===== config.mk =====
export PLATFORM = ihp-sg13g2
export DESIGN_NAME = tnoc_vc_credit_arbiter
export DESIGN_NICKNAME = d
export VERILOG_FILES = /design/src/rtl/tnoc_vc_credit_arbiter.sv
export SDC_FILE = /design/constraint.sdc
export NUM_CORES = 1
export LEC_CHECK = 0
export BUFFER_PORTS_ARGS = -buffer_cell sg13g2_buf_2
export CAP_MARGIN = 15
export CORE_MARGIN = 35
export CORE_UTILIZATION = 51
export CTS_BUF_LIST = sg13g2_buf_16
export DETAILED_ROUTE_END_ITERATION = 8
export MAX_ROUTING_LAYER = Metal4
export PLACE_DENSITY_LB_ADDON = 0.2
export SETUP_SLACK_MARGIN = 0.4
export SKIP_CTS_REPAIR_TIMING = 1
export SLEW_MARGIN = 10
export SYNTH_ARGS = -nofsm -noshare
export SYNTH_HDL_FRONTEND = slang
export SYNTH_SLANG_ARGS = --single-unit
export TNS_END_PERCENT = 30

===== constraint.sdc =====
create_clock -name clk -period 4.6 [get_ports clk]
set_input_delay 0.46 -clock clk [delete_from_list [all_inputs] [get_ports clk]]
set_output_delay 0.46 -clock clk [all_outputs]
set_load 0.005 [all_outputs]

===== src/rtl/tnoc_vc_credit_arbiter.sv =====
`default_nettype none
// ============================================================================
// Module   : tnoc_vc_credit_arbiter
// Brief    : Credit-gated round-robin arbiter sharing one registered flit link
//            between CHANNELS virtual channels.
// Revision : 1.0 - initial release
// ============================================================================
module tnoc_vc_credit_arbiter #(
   parameter int CHANNELS     = 2,
   parameter int FLIT_WIDTH   = 64,
   parameter int CREDITS      = 4,
   parameter int CREDIT_WIDTH = $clog2(CREDITS + 1)
) (
   input  logic                           clk,
   input  logic                           rst,
   input  logic [CHANNELS-1:0]            i_valid,
   input  logic [CHANNELS*FLIT_WIDTH-1:0] i_flit,
   output logic [CHANNELS-1:0]            o_ready,
   output logic                           o_valid,
   output logic [FLIT_WIDTH-1:0]          o_flit,
   output logic [CHANNELS-1:0]            o_vc,
   input  logic [CHANNELS-1:0]            i_credit_return,
   output logic [CHANNELS-1:0]            o_credit_available,
   output logic                           o_credit_error
);

   localparam int                      c_ptr_width  = (CHANNELS > 1) ? $clog2(CHANNELS) : 1;
   localparam logic [CREDIT_WIDTH-1:0] c_credit_max = CREDIT_WIDTH'(CREDITS);

   logic [CREDIT_WIDTH-1:0] r_credit [CHANNELS];
   logic [c_ptr_width-1:0]  r_rr_ptr;
   logic                    r_valid;
   logic [FLIT_WIDTH-1:0]   r_flit;
   logic [CHANNELS-1:0]     r_vc;
   logic                    r_credit_error;

   logic [CHANNELS-1:0]     w_elig;
   logic [CHANNELS-1:0]     w_grant;
   logic [CHANNELS-1:0]     w_credit_over;
   logic                    w_grant_any;
   logic [c_ptr_width-1:0]  w_grant_idx;
   logic [FLIT_WIDTH-1:0]   w_grant_flit;
   int                      w_scan_idx;

   // A VC may only compete while it still owns a downstream buffer slot.
   generate
      for (genvar k = 0; k < CHANNELS; k++) begin : g_elig
         assign o_credit_available[k] = (r_credit[k] != '0);
         assign w_elig[k]             = i_valid[k] && (r_credit[k] != '0);
      end
   endgenerate

   always_comb begin
      w_grant_any = 1'b0;
      w_grant_idx = '0;
      w_scan_idx  = 0;
      for (int i = 0; i < CHANNELS; i++) begin
         w_scan_idx = int'(r_rr_ptr) + i;
         if (w_scan_idx >= CHANNELS) begin
            w_scan_idx = w_scan_idx - CHANNELS;
         end
         if (!w_grant_any && w_elig[w_scan_idx]) begin
            w_grant_any = 1'b1;
            w_grant_idx = c_ptr_width'(w_scan_idx);
         end
      end
   end

   // Grants are suppressed while reset is held so no credit is consumed.
   always_comb begin
      w_grant = '0;
      if (w_grant_any && !rst) begin
         w_grant = CHANNELS'(1) << w_grant_idx;
      end
   end

   assign o_ready = w_grant;

   always_comb begin
      w_grant_flit = '0;
      for (int k = 0; k < CHANNELS; k++) begin
         if (w_grant[k]) begin
            w_grant_flit = i_flit[k*FLIT_WIDTH +: FLIT_WIDTH];
         end
      end
   end

   generate
      if (CHANNELS > 1) begin : g_rr_ptr
         logic [c_ptr_width-1:0] w_next_ptr;

         always_comb begin
            if (int'(w_grant_idx) == CHANNELS - 1) begin
               w_next_ptr = '0;
            end else begin
               w_next_ptr = w_grant_idx + c_ptr_width'(1);
            end
         end

         always_ff @(posedge clk or posedge rst) begin
            if (rst) begin
               r_rr_ptr <= '0;
            end else if (w_grant_any) begin
               r_rr_ptr <= w_next_ptr;
            end
         end
      end else begin : g_single
         assign r_rr_ptr = '0;
      end
   endgenerate

   // Simultaneous grant and return cancel; an over-return saturates and flags.
   always_ff @(posedge clk or posedge rst) begin
      if (rst) begin
         for (int k = 0; k < CHANNELS; k++) begin
            r_credit[k] <= c_credit_max;
         end
      end else begin
         for (int k = 0; k < CHANNELS; k++) begin
            if (w_grant[k] && !i_credit_return[k]) begin
               r_credit[k] <= r_credit[k] - CREDIT_WIDTH'(1);
            end else if (i_credit_return[k] && !w_grant[k] &&
                         (r_credit[k] != c_credit_max)) begin
               r_credit[k] <= r_credit[k] + CREDIT_WIDTH'(1);
            end
         end
      end
   end

   generate
      for (genvar k = 0; k < CHANNELS; k++) begin : g_over
         assign w_credit_over[k] = i_credit_return[k] && !w_grant[k] &&
                                   (r_credit[k] == c_credit_max);
      end
   endgenerate

   always_ff @(posedge clk or posedge rst) begin
      if (rst) begin
         r_credit_error <= 1'b0;
      end else if (|w_credit_over) begin
         r_credit_error <= 1'b1;
      end
   end

   // Link register: flit and tag hold when idle, only valid pulses.
   always_ff @(posedge clk or posedge rst) begin
      if (rst) begin
         r_valid <= 1'b0;
         r_flit  <= '0;
         r_vc    <= '0;
      end else begin
         r_valid <= w_grant_any;
         if (w_grant_any) begin
            r_flit <= w_grant_flit;
            r_vc   <= w_grant;
         end
      end
   end

   assign o_valid        = r_valid;
   assign o_flit         = r_flit;
   assign o_vc           = r_vc;
   assign o_credit_error = r_credit_error;

endmodule
`default_nettype wire


==> reports/qor.csv, run 1 <==
metric,value,unit
dr_wl_metal3,10200,um
tightest_slew,0.240,ns
cts_made_buffers,17,
holdPathEnd,o_flit[34],
portBuffers,205,
placement.cell_area,8450,um^2
antenna_found_initial,0,
r2r_start,r_credit[3],
wl_metal2,10400,um
crit_type,in -> reg,
outcome,finished with violations,
endpoint_kind,register,
timing.final.hold_violations,0,
ant_nets,0,
final_cell_area,9250,um^2
ys.flop_type,dfrbpq_1,
yosysTopAreaCellShare,54.8,%
first_iter_violations,152,
powerDensity,330,nW/um^2
taps,0,
yosys_warnings,1,
grt_pass1_wl,29200,um
track_usage,11.0,%
peakVddDrop,4450,uV
drv_fanout,1,
via_per_inst,5.81,
hp-class,reg -> reg,
critPathRequiredTime,4.68,ns
clock_latency,0.21,ns
drive_above_1_share,37.2,%
vias,3560,
io_pins,206,
synth.most_common_cell,dfrbpq_1,
rsz0062_at_grt,no,
synth_fp_nets,499,
grt_max_degree,17,
synth-seq-cells,75,
grt.overflow.total,0,
fin_nets,744,
hpwl,17900,um
die_y,185,um
fp-row-count,29,
cp.arrival,1.94,ns
finalWirelength,20900,um
slew_headroom,90.4,%
r2r_slack,2.76,ns
max_freq,536,MHz
r2r-end,o_flit[56],
finClkSkew,0.00602,ns
wl_metal4,309,um
h-tree-depth,4,
cts.path.max_buffers,2,
core_area,12500,um^2
clockRootBuffer,buf_16,
yosysSeqAreaShare,54.8,%
setup_viol,0,
period_minus_slack,1.87,ns
route.detailed.drc,0,
drt-wirelength-per-cell,34.0,um
fin_setup_tns,0,ns
min_period_over_period,40.5,%
post-synth-top-area-cell,dfrbpq_1,
utilization,73.9,%
num_antenna_cells,0,
area_growth,38.0,%
worstRegToRegCells,9,
synthDistinctLibCells,27,
clk_transition_reported_paths,0.02,ns
start_util,53.5,%
leakagePower,273,nW
grt_pass1_vias,3809,
die_x,185,um
cap_violations,0,
synth_cells,365,
post_synth_most_frequent_cells,"75 x dfrbpq_1, 74 x a21oi_1, 66 x nor2b_1, 64 x a22oi_1",
hold_path_depth,2,
report.final.slew_viol_count,0,
synth.area.top_cells,"dfrbpq_1 55%, a22oi_1 10%, a21oi_1 10%, nor2b_1 8.9%, buf_8 2.1%",
min-delay-start,o_flit[34],
die_area,34100,um^2
avgSynthCellArea,18.4,um^2
gp_congestion,0.780,
startpoint_type,input pin,
syn_area,6700,um^2
violations,fanout limit,
path_max_fanout,8,
cts_tree,done,
firstDrtPassIters,4,
cts_sinks,75,
-- worst max path at each step --
stage                 from     endpoint  slack (ns)  depth (start not counted)
3_5_place_dp           rst   o_flit[55]        2.55                         10
2_1_floorplan          rst  r_credit[1]        2.28                          5
4_1_cts                rst   o_flit[56]        2.74                         10
6_report               rst   o_flit[56]        2.73                         10
3_3_place_gp           rst   o_flit[55]        2.63                         10
5_1_grt        r_credit[3]   o_flit[56]        2.59                          9
-- metal layers --
layer	global-route usage, %	vias to the layer above	part of all wire (%)
Metal4	0	0	1.5
Metal5	-	-	0
Metal2	18.6	1640	50
Metal1	-	1868	-
Metal3	13.8	52	49
-- state kept, by name, indices dropped and copies added (netlist names) --
signal	flops
o_credit_error	1
o_flit	64
o_valid	1
o_vc	2
r_credit	6
r_rr_ptr	1
-- cell families after synthesis --
| family | share of synthesized area, % |
|---|---|
| XOR/XNOR | 0.650 |
| AND/OR/NAND/NOR | 13.5 |
| AO/OA/AOI/OAI | 21.8 |
| buffers and inverters | 7.80 |
| multiplexers | 1.35 |
| flip-flops | 54.8 |
-- critical path, stage by stage --
cell and delay (ns):
buf_2 0.07, nand2b_1 0.11, a21oi_1 0.08, nor2b_1 0.22, buf_1 0.21, buf_1 0.20, buf_1 0.20, buf_1 0.21
a22oi_1 0.10, a21oi_1 0.09
-- placed cells by master, fill, tap and decap left out, drive strengths merged --
cell type  instances
inv               11
xor2               1
dfrbpq            75
xnor2              2
nor2b             66
nand3              5
nor4               3
mux2               5
a21oi             75
and2               1
nor2               7
o21ai              2
nand2b             5
and4               1
or3                2
a21o               5
nand2              9
a22oi             64
buf              274
-- stage by stage --
stage	hold slack [ns]	setup slack, ns	power (W)	std cells
final	0.295	2.73	0.00305	613
after global routing	0.312	2.59	0.00321	613
after CTS	0.294	2.74	0.00308	613
after detailed placement	0.287	2.55	0.00232	591
after global placement	0.284	2.63	0.00229	591
after floorplan	0.281	2.28	0.00194	365
-- area by class of cell --
class	count	area (um^2)
flip-flops and latches	75	3670
clock buffers	17	771
fillers	592	3270
multi-input cells	253	2510
clock inverters	5	27.2
repair buffers	257	2240
inverters	6	32.7
-- power breakdown --
group	switching, W	internal (W)
registers	0.000118	0.00132
clock network	0.000210	0.000535
logic	0.000438	0.000431
total	0.000766	0.00228
No activity file was read; power rests on OpenSTA's default activity.
==> inputs of run 2 (changes only) <==
- CORE_UTILIZATION: 51 -> 47
- clock period: 4.6 -> 1.88 ns (I/O delays scaled with it)
==> run 2 against run 1 <==
  * The run still ends with fanout limit unresolved
  * Cell area increased by 1.1%
  * Hold slack got worse by 0.11 ns
  * Total power rose by 150%
  * Clock power rose by 150%
  * Cell count up 1.6%
  * Die area increased by 5.2%
  * Wire length increased by 2.3%
  * Critical path depth fell by 4
  * Via count increased by 1.2%
  * Utilization fell by 4.6 points
  * Global-route usage decreased by 0.60 points
  * Sequential cell count unchanged
  * Critical path type is now reg -> out
  * Critical endpoint is now o_ready[0]
==> reports/qor.csv, run 2 (synthesis results as in run 1) <==
metric,value,unit
drt-wirelength-per-cell,34.3,um
die_y,189,um
timing.final.hold_violations,0,
startpoint_type,register,
grt.overflow.total,0,
track_usage,10.4,%
layout_common_cells,"207 x buf_2, 74 x a21oi_1, 70 x dfrbpq_1",
endpoint_kind,output pin,
setup_slack,0.527,ns
via_per_inst,5.78,
worstRegToRegCells,7,
ant_nets,0,
peakVddDrop,12600,uV
crit_chain,nor2b_1 -> a21o_2 -> and2_2 -> buf_8 -> buf_2 -> buf_2,
path_max_fanout,8,
wl_metal2,11000,um
gp_congestion,0.762,
crit_path_end,o_ready[0],
antenna_found_initial,0,
crit_start,r_credit[2],
r2r_start,r_credit[2],
multi_input_area,2510,um^2
seq_area,3680,um^2
first_iter_violations,138,
cts_made_buffers,17,
powerDensity,807,nW/um^2
core_area,13500,um^2
cap_violations,0,
r2r-end,o_flit[51],
violations,fanout limit,
period_minus_slack,1.35,ns
drive_above_1_share,38.0,%
io_pins,206,
report.final.slew_viol_count,0,
hp-class,in -> reg,
tightest_slew,0.224,ns
place_ws,0.500,ns
min_period_over_period,72.0,%
num_antenna_cells,0,
setup_viol,0,
taps,0,
wl_metal4,349,um
max_freq,739,MHz
highest_layer,Metal4,
outcome,finished with violations,
grt_max_degree,17,
die_x,189,um
portBuffers,205,
r2r_slack,0.55,ns
clk_transition_reported_paths,0.02,ns
cp_slowest_stage_delay,0.21,ns
fillers,639,
fin_setup_tns,0,ns
grt_pass1_wl,29500,um
finClkSkew,0.00709,ns
largest_register_ffs,64,
start_util,49.7,%
slew_headroom,91.1,%
firstDrtPassIters,4,
dpl.cell_count,600,
clock_latency,0.21,ns
die_area,35900,um^2
hpwl,18400,um
dr_wl_metal3,10100,um
vias,3601,
cts_sinks,75,
cp_common_cell,buf_2,
leakagePower,335,nW
drv_fanout,1,
fin_nets,754,
cts.path.max_buffers,2,
clockRootBuffer,buf_16,
final-instance-count-excl-fill,623,
grt_pass1_vias,3749,
finalWirelength,21400,um
cpMaxStageDelayCell,dfrbpq_2,
critPathRequiredTime,1.69,ns
route.detailed.drc,0,
cp.arrival,1.16,ns
final_cell_area,9350,um^2
rsz0062_at_grt,no,
fp-row-count,30,
placement.cell_area,8520,um^2
h-tree-depth,4,
final_common_cell,buf_2,
crit_type,reg -> out,
cts_tree,done,
area_growth,39.5,%
[run 2: cell type report]
class                      count  area share [%]
inverter                       6           0.369
sequential                    75            39.4
timing repair buffer         267            24.9
clock inverter                 5           0.291
clock buffer                  17            8.24
multi-input combinational    253            26.8
[run 2: layer usage]
layer / vias to the layer above / global-route usage (%)
Metal1: 1888 / -
Metal2: 1652 / 17.9
Metal3: 61 / 12.8
Metal4: 0 / 0
Metal5: - / -
[run 2: critical path, delay by kind of cell (launching register included)]
kind                   cells  cell delay [ns]
AO/OA/AOI/OAI              1             0.15
buffers and inverters      3             0.31
flip-flops                 1             0.21
AND/OR/NAND/NOR            2             0.28
[run 2: stage by stage]
step	power [W]	hold WS, ns	utilization, %
finish	0.00755	0.187	69.3
global route	0.00791	0.164	69.3
global placement	0.00565	0.281	63.1
detailed placement	0.00573	0.286	63.1
floorplan	0.00473	0.281	-
CTS	0.00759	0.168	69.0
[run 2: how the worst min path moves through the flow]
stage,startpoint,end,slack (ns),cells past startpoint
final,i_flit[67],o_flit[3],0.19,3
after global routing,i_flit[71],o_flit[7],0.16,3
after CTS,i_flit[67],o_flit[3],0.17,3
after detailed placement,o_flit[11],o_flit[11],0.29,2
after global placement,o_flit[12],o_flit[12],0.28,2
after floorplan,o_flit[0],o_flit[0],0.28,2
[run 2: power by group]
group | switching (W) | total (W) | internal (W)
sequential | 0.000291 | 0.00352 | 0.00323
combinational | 0.00110 | 0.00219 | 0.00109
clock | 0.000522 | 0.00183 | 0.00131
